$ cat src/rtl/multiply_ctrl_banked_if.sv
// Datapath-side bus of multiply_ctrl_banked: BRAM read ports, the Input_align
// beat stream and the per-bank Align_fifo programming/drain signals.
// The controller uses the master modport; the datapath side uses slave.
interface multiply_ctrl_banked_if #(
    parameter int ARR_M     = 8,
    parameter int ARR_P     = 8,
    parameter int NUM_BANKS = 2,
    parameter int ADDR_W    = 32
);
    logic [ADDR_W-1:0]              fm_addr;
    logic [ARR_M*8-1:0]             fm_rddata;
    logic [ADDR_W-1:0]              wm_addr;
    logic [NUM_BANKS*ARR_P*8-1:0]   wm_rddata;
    logic [ARR_M-1:0]               fvalid;
    logic [NUM_BANKS*ARR_P-1:0]     wvalid;
    logic [ARR_M*8-1:0]             fdata;
    logic [NUM_BANKS*ARR_P*8-1:0]   wdata;
    logic                           num_valid;
    logic [15:0]                    num_ori;
    logic [NUM_BANKS*8-1:0]         sub_scale_M;
    logic [NUM_BANKS*8-1:0]         sub_scale_P;
    logic [NUM_BANKS-1:0]           bank_get_all;

    modport master (
        output fm_addr, wm_addr, fvalid, wvalid, fdata, wdata,
               num_valid, num_ori, sub_scale_M, sub_scale_P,
        input  fm_rddata, wm_rddata, bank_get_all
    );

    modport slave (
        input  fm_addr, wm_addr, fvalid, wvalid, fdata, wdata,
               num_valid, num_ori, sub_scale_M, sub_scale_P,
        output fm_rddata, wm_rddata, bank_get_all
    );
endinterface

$ cat src/rtl/multiply_ctrl_banked.sv
// Submatrix multiply sequencer: streams N feature/weight rows from BRAM into
// Input_align, programs per-bank Align_fifo scales and waits for every active
// bank to drain before pulsing finish.
// Optional WAIT watchdog is built when MULTI_CTRL_WDT_EN is defined.
module multiply_ctrl_banked #(
    parameter int ARR_M      = 8,
    parameter int ARR_P      = 8,
    parameter int NUM_BANKS  = 2,
    parameter int RD_LAT     = 1,
    parameter int ADDR_W     = 32,
    parameter int SADDR_F    = 0,
    parameter int SADDR_W    = 0,
    parameter int F_INCR     = 8,
    parameter int W_INCR     = 16,
    parameter int WDT_CYCLES = 4096
) (
    input  logic                  clk,
    input  logic                  rst_n,
    input  logic [7:0]            sub_M,
    input  logic [7:0]            sub_P,
    input  logic [15:0]           N,
    input  logic [15:0]           subFM_addr,
    input  logic [15:0]           subFM_incr,
    input  logic [15:0]           subWM_addr,
    input  logic [15:0]           subWM_incr,
    input  logic                  start,
    input  logic                  abort,
    input  logic                  stall,
    output logic                  busy,
    output logic                  finish,
    output logic                  err_timeout,
    multiply_ctrl_banked_if.master bus
);
    localparam logic [2:0] S_IDLE   = 3'd0;
    localparam logic [2:0] S_INFO   = 3'd1;
    localparam logic [2:0] S_ISSUE  = 3'd2;
    localparam logic [2:0] S_DRAIN  = 3'd3;
    localparam logic [2:0] S_WAIT   = 3'd4;
    localparam logic [2:0] S_FINISH = 3'd5;

    localparam logic [ADDR_W-1:0] F_BASE = ADDR_W'(SADDR_F);
    localparam logic [ADDR_W-1:0] W_BASE = ADDR_W'(SADDR_W);
    localparam logic [ADDR_W-1:0] F_MUL  = ADDR_W'(F_INCR);
    localparam logic [ADDR_W-1:0] W_MUL  = ADDR_W'(W_INCR);

    logic [2:0]             state;
    logic [7:0]             cfg_m;
    logic [7:0]             cfg_p;
    logic [15:0]            cfg_n;
    logic [15:0]            issue_cnt;
    logic [ADDR_W-1:0]      fm_step;
    logic [ADDR_W-1:0]      wm_step;
    logic [NUM_BANKS-1:0]   done;
    logic [NUM_BANKS-1:0]   done_nxt;
    logic [NUM_BANKS-1:0]   done_pre;
    logic [NUM_BANKS*8-1:0] scale_p_nxt;
    logic [RD_LAT-1:0]      vld_p;
    logic                   abort_act;
    logic                   issue_go;
    logic                   wdt_hit;

    // Columns left for bank b, clamped to [0, ARR_P]; 9-bit signed so that
    // banks past the end of sub_P come out as zero instead of wrapping.
    function automatic logic [7:0] bank_scale_p(input logic [7:0] p, input int b);
        logic signed [8:0] d;
        d = $signed({1'b0, p}) - $signed(9'(b * ARR_P));
        if (d < 9'sd0)
            return 8'd0;
        else if (d > $signed(9'(ARR_P)))
            return 8'(ARR_P);
        else
            return d[7:0];
    endfunction

    function automatic logic [ARR_M-1:0] lane_mask_f(input logic [7:0] m);
        logic [ARR_M-1:0] v;
        for (int i = 0; i < ARR_M; i++) v[i] = (i < int'(m));
        return v;
    endfunction

    function automatic logic [NUM_BANKS*ARR_P-1:0] lane_mask_w(input logic [7:0] p);
        logic [NUM_BANKS*ARR_P-1:0] v;
        for (int j = 0; j < NUM_BANKS * ARR_P; j++) v[j] = (j < int'(p));
        return v;
    endfunction

    assign busy      = (state != S_IDLE);
    assign abort_act = abort && busy;
    assign issue_go  = (state == S_ISSUE) && !stall && !abort_act;

    // Per-bank scale and "nothing to wait for" preset, plus sticky done merge
    always_comb begin
        scale_p_nxt = '0;
        done_pre    = '0;
        done_nxt    = done | bus.bank_get_all;
        for (int b = 0; b < NUM_BANKS; b++) begin
            scale_p_nxt[8*b +: 8] = bank_scale_p(sub_P, b);
            done_pre[b] = (sub_M == 8'd0) || (scale_p_nxt[8*b +: 8] == 8'd0);
        end
    end

    // Job sequencing, read issue, address generation and bank programming
    always_ff @(posedge clk or negedge rst_n) begin
        if (!rst_n) begin
            state           <= S_IDLE;
            cfg_m           <= '0;
            cfg_p           <= '0;
            cfg_n           <= '0;
            issue_cnt       <= '0;
            fm_step         <= '0;
            wm_step         <= '0;
            done            <= '0;
            vld_p           <= '0;
            finish          <= 1'b0;
            bus.fm_addr     <= '0;
            bus.wm_addr     <= '0;
            bus.num_valid   <= 1'b0;
            bus.num_ori     <= '0;
            bus.sub_scale_M <= '0;
            bus.sub_scale_P <= '0;
        end else begin
            bus.num_valid <= 1'b0;
            finish        <= (state == S_FINISH) && !abort;
            vld_p[0]      <= issue_go;
            for (int i = 1; i < RD_LAT; i++) vld_p[i] <= vld_p[i-1];
            if (abort_act) begin
                state <= S_IDLE;
                vld_p <= '0;
            end else begin
                case (state)
                    S_IDLE: begin
                        if (start && !abort) begin
                            state           <= S_INFO;
                            cfg_m           <= sub_M;
                            cfg_p           <= sub_P;
                            cfg_n           <= N;
                            issue_cnt       <= '0;
                            bus.fm_addr     <= F_BASE + ADDR_W'(subFM_addr) * F_MUL;
                            bus.wm_addr     <= W_BASE + ADDR_W'(subWM_addr) * W_MUL;
                            fm_step         <= ADDR_W'(subFM_incr) * F_MUL;
                            wm_step         <= ADDR_W'(subWM_incr) * W_MUL;
                            bus.num_valid   <= 1'b1;
                            bus.num_ori     <= N;
                            for (int b = 0; b < NUM_BANKS; b++)
                                bus.sub_scale_M[8*b +: 8] <= sub_M;
                            bus.sub_scale_P <= scale_p_nxt;
                            done            <= done_pre;
                        end
                    end
                    S_INFO: state <= (cfg_n == 16'd0) ? S_WAIT : S_ISSUE;
                    S_ISSUE: begin
                        done <= done_nxt;
                        if (!stall) begin
                            bus.fm_addr <= bus.fm_addr + fm_step;
                            bus.wm_addr <= bus.wm_addr + wm_step;
                            issue_cnt   <= issue_cnt + 16'd1;
                            if (issue_cnt == cfg_n - 16'd1) state <= S_DRAIN;
                        end
                    end
                    S_DRAIN: begin
                        done <= done_nxt;
                        if (vld_p == '0) state <= S_WAIT;
                    end
                    S_WAIT: begin
                        done <= done_nxt;
                        if ((&done_nxt) || wdt_hit) state <= S_FINISH;
                    end
                    S_FINISH: state <= S_IDLE;
                    default:  state <= S_IDLE;
                endcase
            end
        end
    end

    // Capture the BRAM beat when its read token leaves the latency pipeline
    always_ff @(posedge clk or negedge rst_n) begin
        if (!rst_n) begin
            bus.fdata  <= '0;
            bus.wdata  <= '0;
            bus.fvalid <= '0;
            bus.wvalid <= '0;
        end else if (vld_p[RD_LAT-1] && !abort_act) begin
            bus.fdata  <= bus.fm_rddata;
            bus.wdata  <= bus.wm_rddata;
            bus.fvalid <= lane_mask_f(cfg_m);
            bus.wvalid <= lane_mask_w(cfg_p);
        end else begin
            bus.fvalid <= '0;
            bus.wvalid <= '0;
        end
    end

`ifdef MULTI_CTRL_WDT_EN
    logic [15:0] wdt_cnt;

    assign wdt_hit = (state == S_WAIT) && (wdt_cnt == 16'(WDT_CYCLES - 1));

    // WAIT watchdog: count while waiting, flag a timeout until the next start
    always_ff @(posedge clk or negedge rst_n) begin
        if (!rst_n) begin
            wdt_cnt     <= '0;
            err_timeout <= 1'b0;
        end else begin
            wdt_cnt <= (state == S_WAIT) ? wdt_cnt + 16'd1 : 16'd0;
            if (state == S_IDLE && start && !abort)
                err_timeout <= 1'b0;
            else if (wdt_hit && !abort_act)
                err_timeout <= 1'b1;
        end
    end
`else
    assign wdt_hit     = 1'b0;
    assign err_timeout = 1'b0;
`endif
endmodule

$ cat src/flat_wrapper.sv
// flat-port wrapper written by rule: the top's interface ports become plain ports
module multiply_ctrl_banked_flat 
#(
    parameter int ARR_M      = 8,
    parameter int ARR_P      = 8,
    parameter int NUM_BANKS  = 2,
    parameter int RD_LAT     = 1,
    parameter int ADDR_W     = 32,
    parameter int SADDR_F    = 0,
    parameter int SADDR_W    = 0,
    parameter int F_INCR     = 8,
    parameter int W_INCR     = 16,
    parameter int WDT_CYCLES = 4096
)
  (clk, rst_n, sub_M, sub_P, N, subFM_addr, subFM_incr, subWM_addr, subWM_incr, start, abort, stall, busy, finish, err_timeout, bus_fm_addr, bus_wm_addr, bus_fvalid, bus_wvalid, bus_fdata, bus_wdata, bus_num_valid, bus_num_ori, bus_sub_scale_M, bus_sub_scale_P, bus_fm_rddata, bus_wm_rddata, bus_bank_get_all);
  multiply_ctrl_banked_if #(.ARR_M(ARR_M), .ARR_P(ARR_P), .NUM_BANKS(NUM_BANKS), .ADDR_W(ADDR_W)) bus_i ();
  input  logic clk;
  input  logic rst_n;
  input  logic [7:0] sub_M;
  input  logic [7:0] sub_P;
  input  logic [15:0] N;
  input  logic [15:0] subFM_addr;
  input  logic [15:0] subFM_incr;
  input  logic [15:0] subWM_addr;
  input  logic [15:0] subWM_incr;
  input  logic start;
  input  logic abort;
  input  logic stall;
  output logic busy;
  output logic finish;
  output logic err_timeout;
  output wire logic [$bits(bus_i.fm_addr)-1:0] bus_fm_addr;
  output wire logic [$bits(bus_i.wm_addr)-1:0] bus_wm_addr;
  output wire logic [$bits(bus_i.fvalid)-1:0] bus_fvalid;
  output wire logic [$bits(bus_i.wvalid)-1:0] bus_wvalid;
  output wire logic [$bits(bus_i.fdata)-1:0] bus_fdata;
  output wire logic [$bits(bus_i.wdata)-1:0] bus_wdata;
  output wire logic [$bits(bus_i.num_valid)-1:0] bus_num_valid;
  output wire logic [$bits(bus_i.num_ori)-1:0] bus_num_ori;
  output wire logic [$bits(bus_i.sub_scale_M)-1:0] bus_sub_scale_M;
  output wire logic [$bits(bus_i.sub_scale_P)-1:0] bus_sub_scale_P;
  input wire logic [$bits(bus_i.fm_rddata)-1:0] bus_fm_rddata;
  input wire logic [$bits(bus_i.wm_rddata)-1:0] bus_wm_rddata;
  input wire logic [$bits(bus_i.bank_get_all)-1:0] bus_bank_get_all;
  assign bus_fm_addr = bus_i.fm_addr;
  assign bus_wm_addr = bus_i.wm_addr;
  assign bus_fvalid = bus_i.fvalid;
  assign bus_wvalid = bus_i.wvalid;
  assign bus_fdata = bus_i.fdata;
  assign bus_wdata = bus_i.wdata;
  assign bus_num_valid = bus_i.num_valid;
  assign bus_num_ori = bus_i.num_ori;
  assign bus_sub_scale_M = bus_i.sub_scale_M;
  assign bus_sub_scale_P = bus_i.sub_scale_P;
  assign bus_i.fm_rddata = bus_fm_rddata;
  assign bus_i.wm_rddata = bus_wm_rddata;
  assign bus_i.bank_get_all = bus_bank_get_all;
  multiply_ctrl_banked #(.ARR_M(ARR_M), .ARR_P(ARR_P), .NUM_BANKS(NUM_BANKS), .RD_LAT(RD_LAT), .ADDR_W(ADDR_W), .SADDR_F(SADDR_F), .SADDR_W(SADDR_W), .F_INCR(F_INCR), .W_INCR(W_INCR), .WDT_CYCLES(WDT_CYCLES)) u_core (.clk(clk), .rst_n(rst_n), .sub_M(sub_M), .sub_P(sub_P), .N(N), .subFM_addr(subFM_addr), .subFM_incr(subFM_incr), .subWM_addr(subWM_addr), .subWM_incr(subWM_incr), .start(start), .abort(abort), .stall(stall), .busy(busy), .finish(finish), .err_timeout(err_timeout), .bus(bus_i));
endmodule
$ cat config.mk
export PLATFORM = asap7
export DESIGN_NAME = multiply_ctrl_banked_flat
export DESIGN_NICKNAME = d
export VERILOG_FILES = /design/src/rtl/multiply_ctrl_banked_if.sv /design/src/rtl/multiply_ctrl_banked.sv /design/src/flat_wrapper.sv
export SDC_FILE = /design/constraint.sdc
export NUM_CORES = 1
export LEC_CHECK = 0
export ABC_AREA = 1
export BUFFER_PORTS_ARGS = -buffer_cell BUFx2_ASAP7_75t_R
export CAP_MARGIN = 25
export CORE_ASPECT_RATIO = 1.1
export CORE_MARGIN = 1
export CORE_UTILIZATION = 34
export CORNER = WC
export DETAILED_ROUTE_END_ITERATION = 6
export PLACE_DENSITY_LB_ADDON = 0.3
export REMOVE_ABC_BUFFERS = 1
export SYNTH_ARGS = -nofsm -noshare
export SYNTH_HDL_FRONTEND = slang
export SYNTH_SLANG_ARGS = --single-unit
$ cat constraint.sdc
# times in ps, capacitances in fF
create_clock -name clk -period 630 [get_ports clk]
set_input_delay 63 -clock clk [delete_from_list [all_inputs] [get_ports clk]]
set_output_delay 63 -clock clk [all_outputs]
set_load 5 [all_outputs]
==> results of run 1 <==
==> metal layers <==
| metal | wire length [microns] | global-route usage | vias to the layer above |
|---|---|---|---|
| M6 | 0 | 0 | 4 |
| M2 | 3172 | 0.2457 | 13610 |
| M1 | - | - | 9438 |
| M5 | 276 | 0.01962 | 8 |
| M4 | 1243 | 0.04112 | 305 |
| M7 | 0 | 0 | - |
| M3 | 4029 | 0.2014 | 2031 |
==> worst register-to-register path: stages, from the launching register on <==
cell	delay, ps
DFFASRHQNx1	110
NOR2x1	41
FAx1	41
INVx1	33
NAND2x1	21
AOI21x1	40
NAND2x1	31
AO21x1	43
AOI21x1	62
NAND2x2	37
INVx2	28
NAND2x1	20
AND2x2	36
NOR2x2	14
==> power groups by stage <==
stage          logic, W  registers (W)  clock network (W)
6_report        0.00207       0.000989           0.000426
4_1_cts         0.00206       0.000989           0.000431
5_1_grt         0.00216        0.00100           0.000449
3_3_place_gp    0.00200       0.000997                  0
2_1_floorplan   0.00158       0.000983                  0
3_5_place_dp    0.00200       0.000999                  0
==> final timing paths <==
kind,slack [ps],endpoint,from
worst max-delay path,32,u_core.bus.wm_addr[25],u_core.bus.wm_addr[4]
worst min-delay path,8,u_core.bus.wdata[9],bus_wm_rddata[9]
worst max register to register,32,u_core.bus.wm_addr[25],u_core.bus.wm_addr[4]
worst min register to register,85,u_core.bus.wm_addr[30],u_core.bus.wm_addr[30]
max in group asynchronous,528,u_core.bus.wm_addr[23],rst_n
min in group asynchronous,10,u_core.bus.wdata[2],rst_n
==> cell usage in the layout (no fill, tap or decap), drive strengths merged <==
cell type  synthesis  layout
AND2              57      57
AND3             234     234
AND4               7       7
AND5               3       3
AO21             317     317
AO22              22      22
AO32               5       5
AOI21             60      60
AOI22              3       3
BUF              131    1230
DFFASRHQN        369     369
FA                 2       2
INV              437     443
MAJ               13      13
NAND2             98      98
NAND3             18      18
NOR2             180     180
NOR3               6       6
OA21              53      53
OA211              5       5
OAI21             82      82
OAI22              1       1
OR2                5       5
OR3               17      17
OR4                2       2
OR5                3       3
TIEHI              1     369
TIELO              1      16
XNOR2             17      17
XOR2              26      26
==> repair_timing <==
item,CTS,global route
hold buffers,509,39
hold endpoints to repair,373,39
setup buffers,0,0
==> through the flow <==
step	power (W)	util	area, sq um
2_1_floorplan	0.002564	-	296.9
3_3_place_gp	0.002994	0.4178	353.8
3_5_place_dp	0.003000	0.4178	353.8
4_1_cts	0.003484	0.4726	400.2
5_1_grt	0.003610	0.4759	403.0
6_report	0.003482	0.4759	403.0
==> sequential cells by signal, indices dropped and copies added (netlist names) <==
| register | cells |
|---|---|
| u_core.bus.sub_scale_P | 8 |
| u_core.bus.fdata | 64 |
| u_core.wm_step | 16 |
| u_core.bus.wdata | 128 |
| u_core.bus.fvalid | 8 |
| u_core.bus.num_ori | 16 |
| u_core.bus.fm_addr | 29 |
| u_core.cfg_p | 8 |
| u_core.finish | 1 |
| u_core.state | 3 |
| u_core.done | 2 |
| u_core.bus.num_valid | 1 |
| u_core.vld_p | 1 |
| u_core.bus.wvalid | 16 |
| u_core.bus.wm_addr | 28 |
| u_core.issue_cnt | 16 |
| u_core.fm_step | 16 |
| u_core.bus.sub_scale_M | 8 |
==> cell families after synthesis <==
logic type | after synthesis | share of synthesized area
AO/OA/AOI/OAI | 548 | 0.1875
other | 2 | 0.0003019
flip-flops | 369 | 0.4828
adder cells (fa/ha/maj) | 15 | 0.007296
buffers and inverters | 568 | 0.09913
XOR/XNOR | 43 | 0.02380
AND/OR/NAND/NOR | 630 | 0.1992
==> area by class of cell <==
class                   instances  area [sq um]
fillers                      4262         443.8
flip-flops and latches        369         139.9
multi-input cells            1236         121.1
repair buffers               1196         88.52
inverters                     437         19.27
tie cells                     385         16.84
clock buffers                  34         8.573
well taps                     283         8.252
clock inverters                 6        0.6415
==> out/metrics.cfg, run 1 <==
[run_status]
status = finished clean

[floorplan]
dieArea_sq_um = 973.0
die_h_microns = 32.62
ios = 627
core_area_sq_um = 846.8
die_w_microns = 29.83
start_util = 0.3422
rows = 113

[logic_synthesis]
syn_area_sq_um = 289.7
synth_most_common_cell = INVx1
ys.flop_type = DFFASRHQNx1
synth_top_area_cell = DFFASRHQNx1
yosysWarnings = 1
ys_types = 36
ys_seq_elements = 369
syn-mean-instance-area_sq_um = 0.1332
postSynthCellCount = 2175
synth_area_leaders = DFFASRHQNx1, AO21x1, AND3x1
synth_top_area_share = 0.4828
async_reset_ff_frac = 1.000
synth_commonest_cells = INVx1, DFFASRHQNx1, AO21x1, AND3x1, NOR2x1
synth-seq-area-share = 0.4828

[place]
portBuffers = 610
pre_cts_ws_ps = 50.68
place.gp.congestion = 0.5836
dp_hpwl_mm = 6.359
place_inst = 3358

[critical_path]
worstSetupStartpointType = flop
crit_path_frequent_cell = NAND2x1
crit_fanout = 7
path_buf_inv = 2
crit_family = simple AND/OR/NAND/NOR gates
slowest_delay_ps = 110
r2r_cells = 13
crit_chain = NOR2x1 -> FAx1 -> INVx1 -> NAND2x1 -> AOI21x1 -> NAND2x1 -> AO21x1 -> AOI21x1 -> NAND2x2 -> INVx2 -> NAND2x1 -> AND2x2 -> NOR2x2
crit_arrival_ps = 694
crit_slowest_cell = DFFASRHQNx1
critPathRequiredTime_ps = 726
cp.depth = 13
cp-end-kind = flop
path_class = flop to flop

[drt]
wl_per_cell_microns = 2.210
ant_nets = 0
dr_total_vias = 25396
dr.pass1.iters = 5
drt-initial-drc-count = 520
vias_per_cell = 6.436
drcViolationCount = 0
drt-total-wl_mm = 8.722

[global_routing]
grt_max_degree = 97
grt_first_pass_wirelength_mm = 12.90
grt_pass1_vias = 22443
grtUsageTotal = 0.1033
grt_overflow_total = 0

[power_and_ir_drop]
p_switching_w = 0.001600
seqPwrFrac = 0.284
power_leakage_nw = 4006
p_comb_frac = 0.594
p_int_w = 0.001878
power_density_mw_per_mm2 = 8640
switching_share = 0.4595
clock_power_share = 0.122
irDropWorstVdd_mv = 2.739

[job]
drv_cap = 0

[sta]
fmax_ghz = 1.672
timing_hold_violations_final = 0
clock_skew_ps = 15.85
maxSlewHeadroom = 0.2061
fin_crit_sh = 0.9494
fin_crit_ps = 598.1
hold_slack_ps = 7.696
fin_ws_ps = 31.86
drv_slew = 0
rsz0062_at_grt = no
setup_viol = 0
setup_tns_ps = 0
tightest_slew_ps = 254.0

[layout]
area_growth_pct = 39.10
layout-drive-gt1-share = 0.3898
diodes = 0
nNetsFinal = 3945
finalNonFillerCells = 3946

[clocking]
clock_latency_ps = 138
cts_buffers = 23
clock-sinks = 369
clock_path_buffers = 3
cts.htree.levels = 1
root_buffer = BUFx8
tritoncts = done
clk_pin_slew_ps = 25

[hold_path]
hold_class = input pin to flop
hold_depth = 4

(Power assumes the default switching activity.)
==> run 2: changes to the inputs <==
==> constraint.sdc (replaced) <==
# times in ps, capacitances in fF
create_clock -name clk -period 630 [get_ports clk]
set_input_delay 126 -clock clk [delete_from_list [all_inputs] [get_ports clk]]
set_output_delay 126 -clock clk [all_outputs]
set_load 5 [all_outputs]
==> run 2 against run 1 <==
- sequential share of layout area up 3.9 points
- fmax up 0.84%
- wire length down 6.8%
- worst hold slack better by 8.2 ps
- clock-buffer cell count down 3
- sequential power about the same
- combinational power down 3%
- critical path depth down 2
- flip-flop and latch count unchanged
- non-clock buffer count down 543
- global-route usage down 0.65 points
- final cell count down 14%
- critical path type unchanged
==> out/metrics.cfg, run 2 (synthesis gave the netlist of run 1 again) <==
[floorplan]
ios = 627
die_w_microns = 29.83
dieArea_sq_um = 973.0
die_h_microns = 32.62
start_util = 0.3422
core_area_sq_um = 846.8
rows = 113

[drt]
drcViolationCount = 0
wl_m3_mm = 3.593
dr_total_vias = 22934
vias_per_cell = 6.741
drt-initial-drc-count = 517
dr.pass1.iters = 4
drt-m2-wl_mm = 3.048
wl_per_cell_microns = 2.388
m4_length_mm = 1.148
ant_nets = 0
drt-total-wl_mm = 8.125

[critical_path]
critPathRequiredTime_ps = 735
crit_arrival_ps = 699
ff2ff_setup_slack_ps = 37
worstSetupStartpointType = flop
r2r_cells = 11
reg2reg_to = u_core.bus.wm_addr[24]
path_class = flop to flop
worstReg2RegStart = u_core.state[1]
cp-end-kind = flop
crit_fanout = 15

[hold_path]
hold_end = u_core.wm_step[17]
hold_depth = 2
hold_class = input pin to flop
hp-start = subWM_incr[13]

[layout]
largest_reg_flops = 128
area_growth_pct = 25.13
largestRegisters = u_core.bus.wdata x128, u_core.bus.fdata x64, u_core.bus.fm_addr x29
nNetsFinal = 3402
layout-drive-gt1-share = 0.2834
regMostFlops = u_core.bus.wdata
final_common_cell = BUFx2
most-common-layout-cells = BUFx2, INVx1, DFFASRHQNx1, TIEHIx1, AO21x1
fin_util = 0.4282
diodes = 0

[power_and_ir_drop]
power_density_mw_per_mm2 = 9352
irDropWorstVdd_mv = 2.657
power_leakage_nw = 3462

[clocking]
root_buffer = BUFx8
cts_buffers = 23
cts_setup_buffers = 0
hold_buffers = 0
cts_resized = 0
cts.htree.levels = 1
clock-sinks = 369
clock_latency_ps = 137
clock_path_buffers = 3
tritoncts = done
clk_pin_slew_ps = 25

[sta]
fin_crit_ps = 593.1
fin_ws_ps = 36.85
rsz0062_at_grt = no
setup_viol = 0
fin_crit_sh = 0.9415
maxSlewHeadroom = 0.1791
clock_skew_ps = 16.32
fmax_ghz = 1.686
tightest_slew_ps = 262.7
timing_hold_violations_final = 0
drv_slew = 0

[run_status]
status = finished clean

[global_routing]
grt_max_degree = 98
grt_first_pass_wirelength_mm = 11.92
grtUsageTotal = 0.09681
grt_pass1_vias = 19890
grt_overflow_total = 0

[place]
dp_hpwl_mm = 6.329
pre_cts_ws_ps = 22.87
place.gp.congestion = 0.5842
portBuffers = 610

[job]
drv_cap = 0

## run 2: cell count changes in the layout (fill, tap and decap cells not counted), sizes merged
cell	before	now
BUF	1230	684
CKINVDC	0	1
INV	443	444
## run 2: where the power goes
part | leakage [nW] | internal [W] | total (W) | switching [W]
logic | 2470 | 0.000759 | 0.00200 | 0.00124
clock network | 177 | 0.000204 | 0.000403 | 0.000199
registers | 814 | 0.000849 | 0.000987 | 0.000138
## run 2: routing by layer
layer,vias to the layer above,GRT usage,share of wire
M7,-,0,0
M6,2,0,0.00037
M5,4,0.02305,0.041
M4,294,0.04223,0.14
M3,1774,0.1818,0.44
M2,12509,0.2313,0.38
M1,8351,-,-
## run 2: worst max-delay path by stage
stage                    start                     end  slack [ps]  cells after the start
3_5_place_dp             abort  u_core.bus.wm_addr[25]          23                     13
6_report       u_core.state[1]  u_core.bus.wm_addr[24]          37                     11
4_1_cts        u_core.state[1]  u_core.bus.wm_addr[24]          28                     11
5_1_grt        u_core.state[1]  u_core.bus.wm_addr[24]           7                     11
3_3_place_gp             abort  u_core.bus.wm_addr[25]          28                     13
2_1_floorplan     u_core.vld_p    u_core.bus.fvalid[4]       -1198                      5
## run 2: layout make-up
type | instances | area (sq um)
fill | 4443 | 484.3
timing repair buffer | 653 | 48.60
tie | 385 | 16.84
multi-input combinational | 1236 | 121.1
sequential | 369 | 139.9
clock inverter | 8 | 1.021
tap | 283 | 8.252
clock buffer | 31 | 7.655
inverter | 437 | 19.27
## run 2: stage by stage
stage | area, sq um | hold slack, ps | power [W] | cells | TNS, ps
floorplan | 296.9 | 81.14 | 0.002564 | 2427 | -308042
CTS | 362.5 | 3.461 | 0.003408 | 3401 | 0
global route | 362.6 | 3.916 | 0.003522 | 3402 | 0
global placement | 353.8 | 86.10 | 0.002992 | 3362 | 0
detailed placement | 353.8 | 85.74 | 0.003000 | 3362 | 0
finish | 362.6 | 15.93 | 0.003391 | 3402 | 0
## run 2: worst max-delay path, stage by stage, from the launching register on
cell and delay [ps]:
DFFASRHQNx1 118, AND2x4 52, NAND2x2 37, NAND2x2 31, NAND2x2 28, NOR2x2 28
INVx2 60, AOI21x1 72, NAND2x2 43, INVx2 24, NAND2x1 23, AND3x1 39
